--- src/rtl/uart_tx_fifo.sv ---
// uart_tx_fifo: UART transmitter fed by a small FIFO, configurable framing.
module uart_tx_fifo #(
  parameter int CLK_DIV    = 434,
  parameter int DATA_BITS  = 8,
  parameter int PARITY     = 0,
  parameter int STOP_BITS  = 1,
  parameter int FIFO_DEPTH = 4
) (
  input  logic                 clk,
  input  logic                 rst,
  input  logic                 start,
  input  logic [DATA_BITS-1:0] data_in,
  output logic                 tx,
  output logic                 busy,
  output logic                 full,
  output logic                 overrun
);
  localparam int AW = $clog2(FIFO_DEPTH);
  typedef enum logic [2:0] {IDLE, START, DATA, PARITY_BIT, STOP} state_t;
  state_t state, state_n;
  logic [DATA_BITS-1:0] mem [FIFO_DEPTH];
  logic [AW-1:0] wr_ptr, rd_ptr;
  logic [AW:0] count;
  logic [15:0] baud;
  logic [3:0] bit_cnt;
  logic [DATA_BITS-1:0] sh;
  logic par, tx_n, pop, push, baud_end, last;
  assign push = start && !full;
  assign full = count == (AW+1)'(FIFO_DEPTH);
  assign busy = state != IDLE || count != 0;
  assign baud_end = baud == 16'(CLK_DIV - 1);
  assign last = bit_cnt == 4'(state == DATA ? DATA_BITS - 1 : STOP_BITS - 1);
  always_comb begin
    state_n = state;
    pop = 1'b0;
    tx_n = tx;
    case (state)
      IDLE: if (count != 0) begin
        pop = 1'b1;
        state_n = START;
        tx_n = 1'b0;
      end
      START: if (baud_end) begin
        state_n = DATA;
        tx_n = sh[0];
      end
      DATA: if (baud_end) begin
        state_n = !last ? DATA : PARITY != 0 ? PARITY_BIT : STOP;
        tx_n = !last ? sh[0] : PARITY != 0 ? par : 1'b1;
      end
      PARITY_BIT: if (baud_end) begin
        state_n = STOP;
        tx_n = 1'b1;
      end
      STOP: if (baud_end && last) begin
        pop = count != 0;
        state_n = count != 0 ? START : IDLE;
        tx_n = count == 0;
      end
      default: state_n = IDLE;
    endcase
  end
  always_ff @(posedge clk)
    if (push && !rst) mem[wr_ptr] <= data_in;
  // Shifter and parity are captured at pop so the FIFO slot can be reused at once.
  always_ff @(posedge clk or posedge rst)
    if (rst) begin
      state <= IDLE;
      tx <= 1'b1;
      baud <= '0;
      bit_cnt <= '0;
      wr_ptr <= '0;
      rd_ptr <= '0;
      count <= '0;
      overrun <= 1'b0;
      sh <= '0;
      par <= 1'b0;
    end else begin
      state <= state_n;
      tx <= tx_n;
      baud <= (state == IDLE || baud_end) ? '0 : baud + 1'b1;
      bit_cnt <= state_n != state ? '0 : baud_end ? bit_cnt + 1'b1 : bit_cnt;
      wr_ptr <= push ? wr_ptr + 1'b1 : wr_ptr;
      rd_ptr <= pop ? rd_ptr + 1'b1 : rd_ptr;
      count <= count + (AW+1)'(push) - (AW+1)'(pop);
      overrun <= overrun | (start & full);
      sh <= pop ? mem[rd_ptr] : (baud_end && (state == START || state == DATA)) ? sh >> 1 : sh;
      par <= pop ? ^mem[rd_ptr] ^ (PARITY == 1) : par;
    end
endmodule

--- config.mk ---
export PLATFORM = ihp-sg13g2
export DESIGN_NAME = uart_tx_fifo
export DESIGN_NICKNAME = d
export VERILOG_FILES = /design/src/rtl/uart_tx_fifo.sv
export SDC_FILE = /design/constraint.sdc
export NUM_CORES = 1
export LEC_CHECK = 0
export BUFFER_PORTS_ARGS = -buffer_cell sg13g2_buf_2
export CAP_MARGIN = 20
export CORE_ASPECT_RATIO = 1.1
export CORE_MARGIN = 25
export CORE_UTILIZATION = 30
export CTS_CLUSTER_DIAMETER = 200
export DETAILED_ROUTE_END_ITERATION = 8
export MAX_ROUTING_LAYER = Metal4
export PLACE_DENSITY = 0.5
export REMOVE_ABC_BUFFERS = 1
export SLEW_MARGIN = 20
export SYNTH_ARGS = -nofsm -noshare
export SYNTH_HDL_FRONTEND = slang
export SYNTH_SLANG_ARGS = --single-unit
--- constraint.sdc ---
create_clock -name clk -period 2.45 [get_ports clk]
set_clock_uncertainty 0.05 [all_clocks]
set_input_delay 0.245 -clock clk [delete_from_list [all_inputs] [get_ports clk]]
set_output_delay 0.245 -clock clk [all_outputs]
set_load 0.1 [all_outputs]
# ---- Yosys cells after proc, flatten, opt, wreduce, memory -nomap -nowiden
# Memory sizes are Yosys's and may differ from the RTL's.
# Cells that the tools add are included.
dict set report classes {
  n_mux 26
  bitwise 2
  n_eq_ne 13
  n_addsub 6
  reduce_logical 17
}
# op count
set ops {}
lappend ops {{two-way mux 3 bit} 7}
lappend ops {{adder 16 x 1 -> 16 bit, second input constant} 1}
lappend ops {{== test 16 x 9 -> 1 bit, second input constant} 1}
lappend ops {{two-way mux 16 bit} 1}
lappend ops {{two-way mux 8 bit} 2}
lappend ops {{case mux 3 bit (5 select lines)} 1}
lappend ops {{two-way mux 1 bit} 11}
lappend ops {{!= test 2 bit, second input constant} 5}
lappend ops {{two-way mux 4 bit} 2}
lappend ops {{== test 3 x 2 -> 1 bit, second input constant} 2}
lappend ops {{== test 3 bit, second input constant} 2}
lappend ops {{zero test 3 bit} 2}
lappend ops {{AND reduction 6 bit} 1}
lappend ops {{nonzero test 3 bit} 2}
lappend ops {{case mux 1 bit (5 select lines)} 1}
lappend ops {{nonzero test 5 bit} 1}
lappend ops {{adder 2 x 1 -> 2 bit, second input constant} 2}
lappend ops {{adder 4 x 1 -> 4 bit, second input constant} 1}
lappend ops {{== test 4 x 3 -> 1 bit} 1}
lappend ops {{logical AND 1 bit} 4}
lappend ops {{nonzero test 2 bit} 2}
lappend ops {{adder 3 x 1 -> 3 bit} 1}
lappend ops {{== test 3 x 1 -> 1 bit, second input constant} 1}
lappend ops {{logical OR 1 bit} 3}
lappend ops {{other kinds (6)} 7}
dict set report word_totals {
  elab_cells 74
  ff_bits 40
  output_inout_bits 4
  mem_bits_rw 32
  n_memories 1
}
# name depth word_bits rd rd_ports_with_merged_regs write_ports line_no
set mem_list {}
lappend mem_list {mem 4 8 1 0 1 21} ;# logic [DATA_BITS-1:0] mem [FIFO_DEPTH];

# ---- Longest topological paths before layout
# Gate-level depths: netlist of run 1.
dict set report depth {
  word_depth 8
  depth_mapped 8
  mapped_depth_nobuf 6
}

# ---- Worst setup path before layout of run 1
# Ideal clock, no wire load.
dict set report synth_path {
  path_kind {in2reg}
  start {in rst}
  end {mem mem[0][0]}
  setup_time_ns 0.122
  path_slack_ns 0.670
  cell_stages 4
  n_path_buf 0
  arrival_time_ns 1.608
  path_cell_list {inv_1 > nand2_1 > nor3_2 > mux2_1}
}
dict set report synth_between {
  elab_chain_cells 4
}
# element line_no
set synth_lines {}
lappend synth_lines {{start: declaration} 10} ;# input logic rst,
lappend synth_lines {{zero test 1 bit (no source line)} -}
lappend synth_lines {{logical AND 1 bit} 64} ;# if (push && !rst) mem[wr_ptr] <= data_in;
lappend synth_lines {{two-way mux 1 bit} 64}
lappend synth_lines {{two-way mux 1 bit (not written as such)} 64}
lappend synth_lines {{end: declaration} 21}
# No other way between the ends.

# ---- Final worst setup path of run 1
dict set report layout_path {
  start {reg baud[7]}
  end {reg sh[5]}
}
dict set report layout_between {
  elab_chain_cells 5
}
# element line_no
set layout_lines {}
lappend layout_lines {{start: declaration} 24} ;# logic [15:0] baud;
lappend layout_lines {{start signal: assignment} 81} ;# baud <= (state == IDLE || baud_end) ? '0 : baud + 1'b1;
lappend layout_lines {{== test 16 x 9 -> 1 bit (*)} 31} ;# assign baud_end = baud == 16'(CLK_DIV - 1);
lappend layout_lines {{logical AND 1 bit} 55} ;# STOP: if (baud_end && last) begin
lappend layout_lines {{two-way mux 1 bit} 55}
lappend layout_lines {{case mux 1 bit (2 select lines)} 37} ;# case (state)
lappend layout_lines {{two-way mux 8 bit or nonzero test 2 bit (tied branches)} -}
lappend layout_lines {{end signal: assignment} 87} ;# sh <= pop ? mem[rd_ptr] : (baud_end && (state == START || state == DATA)) ? sh >> 1 : sh;
lappend layout_lines {{end: declaration} 26} ;# logic [DATA_BITS-1:0] sh;
# Every way passes the cells marked *; elsewhere a longest branch is shown, timed or not.
# A chain may end at the register's enable or synchronous reset.

==> results of run 1 <==
flip-flops by register name, summed over array words and instances, names as in the netlist:
register and flops:
baud 16, bit_cnt 4, count 3, mem 32, overrun 1, rd_ptr 2
sh 8, state 3, tx 1, wr_ptr 2
power groups by stage:
stage          combinational (mW)  clock [mW]  sequential [mW]
5_1_grt                     0.527        1.46             2.16
2_1_floorplan               0.359           0             2.13
3_3_place_gp                0.471           0             2.14
6_report                    0.475        1.38             2.13
4_1_cts                     0.482        1.41             2.14
3_5_place_dp                0.479           0             2.15
stage by stage:
stage          hold WS (ns)  cell area, um^2  instances
4_1_cts              0.1041             7550        384
6_report             0.1223             7550        384
2_1_floorplan        0.2270             6521        330
3_5_place_dp         0.2271             6757        359
3_3_place_gp         0.2217             6757        359
5_1_grt             0.09563             7550        384
layout by cell type (no fill, tap or decap), types with 2 or more instances in the layout:
cell,n
mux4_1,8
mux2_1,41
buf_2,14
nand2_1,16
and2_1,8
nand2b_1,4
nor2b_1,2
nor4_1,5
inv_1,24
nand4_1,7
o21ai_1,23
tiehi,32
or2_1,3
nand3_1,6
nor3_1,2
a21o_1,3
dfrbpq_1,72
a21oi_1,5
nor3_2,4
buf_1,15
xor2_1,10
xnor2_1,12
and3_1,3
a22oi_1,9
buf_16,16
nor2_1,31
layer usage:
layer | share of wire [%] | routed length [um] | track usage, % | vias to the layer above
Metal3 | 44 | 4241 | 5.858 | 31
Metal4 | 1.6 | 154 | 0 | 0
Metal2 | 55 | 5318 | 9.157 | 1026
Metal5 | 0 | 0 | - | -
Metal1 | - | - | - | 1270
cell type report:
type	count	area share, %
Tie cell	32	3.076
Sequential cell	72	46.72
Timing Repair Buffer	29	3.124
Clock inverter	8	0.5768
Multi-Input combinational cell	210	35.42
Clock buffer	17	9.925
Inverter	16	1.154
kinds of logic (layout without fill, tap and decap cells):
kind of cell	Yosys count	in the layout
mux	49	49
other cells	1	32
xor+xnor	22	22
compound gates	42	42
flops	72	72
simple gates	97	97
buf+inv	29	70
how the worst max path moves through the flow:
stage | startpoint | end | slack (ns) | depth (start not counted)
CTS | bit_cnt[0] | sh[5] | 0.75 | 6
detailed placement | baud[7] | sh[5] | 0.76 | 7
global route | bit_cnt[0] | sh[5] | 0.54 | 6
floorplan | rst | mem[3][0] | 0.60 | 5
finish | baud[7] | sh[5] | 0.79 | 7
global placement | bit_cnt[0] | sh[2] | 0.73 | 6
==> summary.md, run 1 <==
| Metric | Value |
|---|---|
| First-pass iteration count of the detailed router | 4 |
| Detailed Place HPWL | 7326 um |
| Final WL | 9714 um |
| Clock buffer depth | 2 |
| Synth unique cells | 33 |
| Die Footprint | 0.03845 mm^2 |
| Top-level port count | 15 |
| Core Rows | 40 |
| Largest family of logic cells by synthesized area | multiplexers |
| Reg2reg setup slack | 0.79 ns |
| Final hold vios | 0 |
| Worst r2r path cells | 7 |
| Critical path peak fanout | 7 |
| Crit path kind | flop to flop |
| RD Place Congestion | 0.5764 |
| Wirelength per Cell | 25.30 um |
| Vias | 2,327 |
| Hold Crit Start | data_in[1] |
| Hold buffers post-CTS | 0 |
| CP max stage delay | 0.33 ns |
| H-tree lvl count | 4 |
| Sw Ratio | 18.14% |
| CP Buf/Inv Count | 1 |
| Core area | 0.02097 mm^2 |
| Slew @ Worst Pin | 0.4672 ns |
| Initial antenna violation count | 0 |
| Failing checks | fanout limit |
| Share of the clock period used by the worst path | 67.85% |
| Drt first-iter violations | 129 |
| CTS buffer count | 17 |
| Largest net degree at the start of global routing | 17 |
| # fillers | 1,322 |
| Post-layout util | 35.99% |
| Leakage | 881.8 nW |
| ANT cells | 0 |
| Sink Count | 72 |
| Synth area leaders | dfrbpq_1, mux2_1, mux4_1 |
| IO Port Bufs | 14 |
| Sw power | 0.7233 mW |
| Share of Yosys cell area claimed by the top area cell type | 55.14% |
| Congestion Overflow GR | 0 |
| Slew headroom | 81.37% |
| Synth Warn # | 1 |
| Post-CTS Resized | 0 |
| Synth Register Bits | 72 |
| Die H | 203.2 um |
| Max Slew Vio Count | 0 |
| Cell accounting for the most synthesized area | dfrbpq_1 |
| # DRC | 0 |
| Area of the mapped netlist | 0.006398 mm^2 |
| Pwr Total | 3.987 mW |
| Die Wd | 189.2 um |
| Clk pwr share | 34.7% |
| Achievable Freq | 601.6 MHz |
| Hold WC Path Type | input port to flop |
| Final net count | 389 |
| Min Tclk post-route | 1.662 ns |
| Synth Instances | 312 |
| Comb pwr share | 11.9% |
| Setup slack after layout | 0.7876 ns |
| Cell chain of the critical path | nand4_1 -> nor4_2 -> nand3_1 -> a21oi_2 -> buf_1 -> or2_2 -> o21ai_1 |
| Setup_tns | 0 ns |
| ANT nets after route | 0 |
| Part of the power in registers | 53.4% |
| Post-synthesis mux area share | 16.39% |
| Final setup vio count | 0 |
| Initial Util | 30.50% |
| Simple-gate share of the synthesized area | 13.87% |
| Peak VDD IR | 4.597 mV |
| All-layer global routing usage | 5.078% |
| Clock Latency Late Sink | 0.29 ns |
| Outcome | finished, violations left |
| CP Launch Type | flop |
| Worst Hold Endpoint | mem[0][1] |
| Worst EP required | 2.57 ns |
| RSZ-0062 raised after global routing | false |
| Layout cell share with drive strength beyond 1 | 10.42% |
| Ys flop type | dfrbpq_1 |
| Most numerous cell in the Yosys netlist | dfrbpq_1 |
| Worst path top cell family by delay | simple AND/OR/NAND/NOR gates |
| Vias per inst | 6.060 |
| TritonCTS clock tree | done |
| Clk slew on worst S/H paths | 0.03 ns |
| Syn Area/Cell | 20.51 um^2 |
| Tap Cells | 0 |
| XOR/XNOR Fraction of Synth Area | 4.992% |
| Pre-CTS setup slack | 0.7638 ns |
| R2r endpoint | sh[5] |
| # Post-CTS Setup Buffers | 0 |
| Vias in the first global route | 2,569 |
| FF/Latch Area | 0.003527 mm^2 |
| Area delta synth->final | 18.01% |
| First-pass GRT wire length | 16,290 um |
| Worst hold path depth | 2 |
| Synth cell count leaders | dfrbpq_1, mux2_1, nor2_1 |
| Slowest cell on the critical path | nand3_1 |
| Pint | 3.263 mW |
| Critical Path Sink Type | flop |
| Reg2Reg Launch Point | baud[7] |
| Post-synthesis sequential area ratio | 55.14% |
| Pins over their fanout limit | 1 |
| WP data arrival | 1.78 ns |
| Post-synthesis compound-gate area fraction | 6.546% |
| Root Driver | buf_8 |
| Multi-input gate area | 0.002674 mm^2 |
| PwrDens | 528.1 mW/mm^2 |
| Maxcap violations | 0 |
Power figures use the tool's default switching activity.
==> run 2: changes to the inputs <==
PLACE_DENSITY = 0.51   (was 0.5)
clock period = 1.5 ns   (was 2.45 ns; I/O delays follow)
==> run 2 against run 1 <==
  * The run still ends with fanout limit unresolved
  * Critical path depth up 1
  * Global-route usage increased by 0.073 points
  * Register-to-register slack lost 0.66 ns
  * Total power is 64% higher
==> summary.md, run 2 (synthesized netlist as in run 1, its figures left out) <==
| Metric | Value |
|---|---|
| Outcome | finished, violations left (unchanged) |
| Failing checks | fanout limit (unchanged) |
| Critical Path Sink Type | flop (unchanged) |
| Core Rows | 40 (unchanged) |
| Vias per inst | 5.884 (was 6.060) |
| Largest net degree at the start of global routing | 17 (unchanged) |
| WP data arrival | 1.48 ns (was 1.78 ns) |
| Root Driver | buf_8 (unchanged) |
| Initial antenna violation count | 0 (unchanged) |
| Leakage | 868.9 nW (was 881.8 nW) |
| Core area | 0.02097 mm^2 (unchanged) |
| Maxcap violations | 0 (unchanged) |
| Die Wd | 189.2 um (unchanged) |
| Setup_tns | 0 ns (unchanged) |
| Pwr Total | 6.542 mW (was 3.987 mW) |
| RSZ-0062 raised after global routing | false (unchanged) |
| Clock buffer depth | 2 (unchanged) |
| Pre-CTS setup slack | 0.05175 ns (was 0.7638 ns) |
| RD Place Congestion | 0.5593 (was 0.5764) |
| Area delta synth->final | 21.24% (was 18.01%) |
| Leading cell type in the layout, fill and taps excluded | dfrbpq_1 (unchanged) |
| CTS buffer count | 17 (unchanged) |
| Achievable Freq | 727.5 MHz (was 601.6 MHz) |
| Hold WC Path Type | input port to flop (unchanged) |
| Max reg flops | 32 (unchanged) |
| Crit path kind | flop to flop (unchanged) |
| TritonCTS clock tree | done (unchanged) |
| CP Launch Type | flop (unchanged) |
| Wirelength per Cell | 24.65 um (was 25.30 um) |
| All-layer global routing usage | 5.151% (was 5.078%) |
| Layout cell share with drive strength beyond 1 | 11.36% (was 10.42%) |
| Pins over their fanout limit | 1 (unchanged) |
| Share of the clock period used by the worst path | 91.63% (was 67.85%) |
| Most frequent cells in the layout | dfrbpq_1, mux2_1, tiehi (unchanged) |
| Peak VDD IR | 6.005 mV (was 4.597 mV) |
| PwrDens | 843.4 mW/mm^2 (was 528.1 mW/mm^2) |
| Clk slew on worst S/H paths | 0.03 ns (about the same) |
| Tap Cells | 0 (unchanged) |
| Critical path peak fanout | 6 (was 7) |
| Setup slack after layout | 0.1255 ns (was 0.7876 ns) |
| IO Port Bufs | 14 (unchanged) |
| Slew headroom | 88.80% (was 81.37%) |
| # DRC | 0 (unchanged) |
| Largest registers | mem x32, baud x16, sh x8 (unchanged) |
| Die Footprint | 0.03845 mm^2 (unchanged) |
| Vias in the first global route | 2,628 (was 2,569) |
| ANT nets after route | 0 (unchanged) |
| Slew @ Worst Pin | 0.2809 ns (was 0.4672 ns) |
| Clock Latency Late Sink | 0.29 ns (about the same) |
| Vias | 2,383 (was 2,327) |
| Final setup vio count | 0 (unchanged) |
| Detailed Place HPWL | 7377 um (was 7326 um) |
| ANT cells | 0 (unchanged) |
| Die H | 203.2 um (unchanged) |
| Drt first-iter violations | 112 (was 129) |
| Initial Util | 30.50% (unchanged) |
| Worst EP required | 1.61 ns (was 2.57 ns) |
| Top reg by flops | mem (unchanged) |
| Top-level port count | 15 (unchanged) |
| Sink Count | 72 (unchanged) |
| Final net count | 410 (was 389) |
| Final WL | 9985 um (was 9714 um) |
| Max Slew Vio Count | 0 (unchanged) |
| Min Tclk post-route | 1.375 ns (was 1.662 ns) |
| Congestion Overflow GR | 0 (unchanged) |
| Final hold vios | 0 (unchanged) |
| First-pass iteration count of the detailed router | 4 (unchanged) |
| H-tree lvl count | 4 (unchanged) |
| First-pass GRT wire length | 16,540 um (was 16,290 um) |
-- run 2: timing repair --
action	in CTS	in global routing
setup buffers	0	1
setup endpoints to repair	0	11
hold buffers	0	4
gates resized for setup	0	2
hold endpoints to repair	0	12
-- run 2: cell type report --
cell class	count	area (um^2)
inverter	16	87.09
sequential	72	3527
tie	32	232.2
clock buffer	17	749.3
timing repair buffer	50	439.1
multi-input combinational	210	2678
clock inverter	8	43.55
fill	1324	13220
-- run 2: per-stage QoR --
step	cell area (um^2)	utilization [%]	std cells	hold slack (ns)
detailed placement	6884	32.82	375	0.2197
floorplan	6521	-	330	0.2253
CTS	7677	36.60	400	0.01173
global route	7757	36.98	405	0.003473
finish	7757	36.98	405	0.02819
global placement	6884	32.82	375	0.2155
-- run 2: worst paths after layout --
check / start / end / slack (ns) / cells after the start
max: baud[7] / sh[2] / 0.13 / 8
min: data_in[6] / mem[3][6] / 0.03 / 2
max reg2reg: baud[7] / sh[2] / 0.13 / 8
min reg2reg: state[2] / state[1] / 0.23 / 1
max in group asynchronous: rst / baud[14] / 0.81 / 4
min in group asynchronous: rst / baud[6] / 0.26 / 3
-- run 2: where the power goes --
part	internal, mW	switching, mW
Combinational	0.462	0.351
Clock	1.61	0.658
Sequential	3.28	0.186
-- run 2: critical path, cell delays in order, from the launching register on --
cell      delay (ns)
dfrbpq_1        0.21
nand4_1         0.16
nor4_2          0.11
buf_2           0.13
nand2_2         0.06
nor3_2          0.17
buf_2           0.16
or2_2           0.11
o21ai_1         0.09
-- run 2: per-layer routing --
| layer | vias up | track usage [%] | wire length, um |
|---|---|---|---|
| Metal5 | - | - | 0 |
| Metal4 | 0 | 0 | 57 |
| Metal3 | 12 | 5.715 | 4212 |
| Metal2 | 1060 | 9.581 | 5715 |
| Metal1 | 1311 | - | - |
==> run 3: changes to the inputs <==
ABC_AREA = 1   (was default)
clock period = 1.2 ns   (was 1.5 ns; I/O delays follow)
==> run 3 against run 2 <==
  * The flow finishes with violations (fanout limit, setup timing)
  * Sequential cell count unchanged
  * Cell area up 17%
  * Fmax up 2.0%
  * Setup slack worse by 0.27 ns
  * Critical path depth up 4
  * Die area down 1.2%
  * Cell count up 49%
  * Register-to-register slack worse by 0.27 ns
  * Via count up 32%
  * Utilization up 7.7 points
==> summary.md, run 3 <==
| Metric | Value |
|---|---|
| Sw Ratio | 19.87% (was 18.25%) |
| Initial Util | 31.10% (was 30.50%) |
| PwrDens | 899.1 mW/mm^2 (was 843.4 mW/mm^2) |
| Share of the clock period used by the worst path | 112.3% (was 91.63%) |
| Final WL | 11,790 um (was 9985 um) |
| Slowest cell on the critical path | dfrbpq_2 (was dfrbpq_1) |
| Share of Yosys cell area claimed by the top area cell type | 56.04% (was 55.14%) |
| Die H | 201.9 um (was 203.2 um) |
| First-pass GRT wire length | 18,960 um (was 16,540 um) |
| Leakage | 759.4 nW (was 868.9 nW) |
| CP Launch Type | flop (unchanged) |
| Vias | 3,144 (was 2,383) |
| Root Driver | buf_8 (unchanged) |
| Placed cell count | 549 (was 375) |
| Worst EP required | 1.32 ns (was 1.61 ns) |
| Simple-gate share of the synthesized area | 23.27% (was 13.87%) |
| Part of the power in registers | 52.4% (was 52.9%) |
| Pins over their fanout limit | 1 (unchanged) |
| Post-layout util | 44.69% (was 36.98%) |
| Achievable Freq | 741.8 MHz (was 727.5 MHz) |
| Sink Count | 72 (unchanged) |
| Synth unique cells | 27 (was 33) |
| Most numerous cell in the Yosys netlist | dfrbpq_1 (unchanged) |
| Area delta synth->final | 43.70% (was 21.24%) |
| Max reg flops | 32 (unchanged) |
| Maxcap violations | 0 (unchanged) |
| Critical Path Sink Type | flop (unchanged) |
| # fillers | 1,236 (was 1,324) |
| Synth area leaders | dfrbpq_1, nand2_1, o21ai_1 (was dfrbpq_1, mux2_1, mux4_1) |
| Synth Instances | 404 (was 312) |
| Comb pwr share | 12.6% (was 12.4%) |
| Synth cell count leaders | dfrbpq_1, nand2_1, inv_1 (was dfrbpq_1, mux2_1, nor2_1) |
| TritonCTS clock tree | done (unchanged) |
| Setup_tns | -1.914 ns (was 0 ns) |
| All-layer global routing usage | 5.846% (was 5.151%) |
| Clk pwr share | 35.1% (was 34.7%) |
| Cell chain of the critical path | nand2_2 -> nor2_2 -> nand2_2 -> nor2_2 -> nand4_1 -> buf_2 -> nor2_2 -> nand2_2 -> nor3_2 -> and2_1 -> nor2_2 -> nor2_2 (was nand4_1 -> nor4_2 -> buf_2 -> nand2_2 -> nor3_2 -> buf_2 -> or2_2 -> o21ai_1) |
| Metal4 WL | 156 um (was 57 um) |
| Min Tclk post-route | 1.348 ns (was 1.375 ns) |
| ANT nets after route | 0 (unchanged) |
| Drt first-iter violations | 96 (was 112) |
| Hold Crit Start | data_in[7] (was data_in[6]) |
| Area of the mapped netlist | 0.006294 mm^2 (was 0.006398 mm^2) |
| WP data arrival | 1.47 ns (was 1.48 ns) |
| CTS buffer count | 17 (unchanged) |
| Sw power | 1.616 mW (was 1.194 mW) |
| Clk slew on worst S/H paths | 0.03 ns (about the same) |
| Most Crowded Layer GR | Metal2 (unchanged) |
| Worst r2r path cells | 12 (was 8) |
| Slew @ Worst Pin | 0.2417 ns (was 0.2809 ns) |
| Syn Area/Cell | 15.58 um^2 (was 20.51 um^2) |
| RSZ-0062 raised after global routing | true (was false) |
| IO Port Bufs | 14 (unchanged) |
| Clock buffer depth | 2 (unchanged) |
| Global routing usage on Metal2 | 10.46% (was 9.581%) |
| Outcome | finished, violations left (unchanged) |
| H-tree lvl count | 4 (unchanged) |
| CP max stage delay | 0.19 ns (was 0.21 ns) |
| FF/Latch Area | 0.003544 mm^2 (was 0.003527 mm^2) |
| Largest net degree at the start of global routing | 17 (unchanged) |
| Largest registers | mem x32, baud x16, sh x8 (unchanged) |
| Metal3 Usage GRT | 6.807% (was 5.715%) |
| Setup slack after layout | -0.1481 ns (was 0.1255 ns) |
| Final cell count without fillers | 603 (was 405) |
| XOR/XNOR Fraction of Synth Area | 1.845% (was 4.992%) |
| Critical path peak fanout | 4 (was 6) |
| Vias per inst | 5.214 (was 5.884) |
| Leading cell type in the layout, fill and taps excluded | buf_1 (was dfrbpq_1) |
| Slew headroom | 90.36% (was 88.80%) |
| Top-level port count | 15 (unchanged) |
| Wire length on Metal2 | 6674 um (was 5715 um) |
| Final instance area | 0.009045 mm^2 (was 0.007757 mm^2) |
| Core Rows | 39 (was 40) |
| Synth Register Bits | 72 (unchanged) |
| Detailed Place HPWL | 8317 um (was 7377 um) |
| Critical path launch point | baud[1] (was baud[7]) |
| Layout cell share with drive strength beyond 1 | 28.19% (was 11.36%) |
| Max Slew Vio Count | 0 (unchanged) |
| Post-synthesis sequential area ratio | 56.04% (was 55.14%) |
| Largest family of logic cells by synthesized area | simple AND/OR/NAND/NOR gates (was multiplexers) |
| Die Wd | 188.1 um (was 189.2 um) |
| # DRC | 0 (unchanged) |
| Final net count | 608 (was 410) |
| Pint | 6.516 mW (was 5.347 mW) |
| Hold WC Path Type | input port to flop (unchanged) |
| Most frequent cells in the layout | buf_1, dfrbpq_1, nand2_1 (was dfrbpq_1, mux2_1, tiehi) |
| Cell accounting for the most synthesized area | dfrbpq_1 (unchanged) |
| Congestion Overflow GR | 0 (unchanged) |
| Post-synthesis compound-gate area fraction | 11.78% (was 6.546%) |
| Most common cell on crit path | nor2_2 (was buf_2) |
| Synth Warn # | 1 (unchanged) |
| Pre-CTS setup slack | -0.1466 ns (was 0.05175 ns) |
| Final hold vios | 0 (unchanged) |
| Post-synthesis mux area share | 0% (was 16.39%) |
| WHS | 0.01458 ns (was 0.02819 ns) |
| Core area | 0.02024 mm^2 (was 0.02097 mm^2) |
| ANT cells | 0 (unchanged) |
| Crit path kind | flop to flop (unchanged) |
| Top reg by flops | mem (unchanged) |
| Clock Latency Late Sink | 0.29 ns (about the same) |
| Peak VDD IR | 16.39 mV (was 6.005 mV) |
| Die Footprint | 0.03798 mm^2 (was 0.03845 mm^2) |
| First-pass iteration count of the detailed router | 4 (unchanged) |
| Final setup vio count | 20 (was 0) |
| Initial antenna violation count | 0 (unchanged) |
| Wirelength per Cell | 19.55 um (was 24.65 um) |
| Worst hold path depth | 3 (was 2) |
| Reg2Reg Launch Point | baud[1] (was baud[7]) |
| Vias in the first global route | 3,311 (was 2,628) |
| Pwr Total | 8.132 mW (was 6.542 mW) |
| Failing checks | fanout limit, setup timing (was fanout limit) |
| Ys flop type | dfrbpq_1 (unchanged) |
| WL Metal3 | 4959 um (was 4212 um) |
| Tap Cells | 0 (unchanged) |
| Metal4 usage | 0% (unchanged) |
| Multi-input gate area | 0.002549 mm^2 (was 0.002678 mm^2) |
| Area after DPL | 0.007450 mm^2 (was 0.006884 mm^2) |
| RD Place Congestion | 0.5392 (was 0.5593) |
[run 3: cell count changes after synthesis, sizes merged, moves of 6 or more]
cell	previous run	this run
mux4	8	0
a22oi	9	17
mux2	41	0
inv	16	59
o21ai	23	46
a21oi	6	12
xnor2	12	6
and2	8	2
nand2	17	83
nor3	6	20
nor2	31	45
nand3	6	18
xor2	10	2
[run 3: final cells by class]
| type | instances | share of cell area, % |
|---|---|---|
| Multi-Input combinational cell | 262 | 28.18 |
| Tie cell | 32 | 2.568 |
| Sequential cell | 72 | 39.18 |
| Inverter | 59 | 3.952 |
| Clock buffer | 17 | 8.285 |
| Clock inverter | 8 | 0.4814 |
| Timing Repair Buffer | 153 | 17.35 |
[run 3: cell families after synthesis]
| logic type | Yosys count |
|---|---|
| compound gates | 77 |
| other cells | 1 |
| simple gates | 177 |
| xor+xnor | 8 |
| flops | 72 |
| buf+inv | 69 |
[run 3: what timing repair did]
item | 4_1_cts | 5_1_grt
gates resized for setup | 54 | 62
pin swaps | 13 | 28
endpoints found under the hold margin | 2 | 0
hold buffers | 2 | 0
setup buffers | 16 | 25
endpoints found under the setup margin | 40 | 69
[run 3: layer usage]
metal / vias up / share of wire [%]
Metal2: 1372 / 57
Metal4: 0 / 1.3
Metal1: 1738 / -
Metal3: 34 / 42
Metal5: - / 0
[run 3: path summary, 6_finish.rpt]
path                              to  slack, ns
setup reg to reg            baud[15]      -0.15
min in group asynchronous   count[0]       0.14
hold reg to reg              overrun       0.23
hold / removal             mem[2][7]       0.01
setup / recovery            baud[15]      -0.15
max in group asynchronous    baud[4]       0.64
[run 3: power by group through the flow]
| stage | Sequential, mW | Clock [mW] | Combinational [mW] |
|---|---|---|---|
| 3_3_place_gp | 4.26 | 0 | 0.838 |
| 4_1_cts | 4.24 | 2.91 | 0.880 |
| 2_1_floorplan | 4.26 | 0 | 0.549 |
| 6_report | 4.26 | 2.85 | 1.02 |
| 3_5_place_dp | 4.26 | 0 | 0.865 |
| 5_1_grt | 4.30 | 3.00 | 1.15 |
[run 3: critical path: cells and delay by family, from the launching register on]
family / cells / cell delay [ns]
flops: 1 / 0.19
buf+inv: 1 / 0.11
simple gates: 11 / 0.87
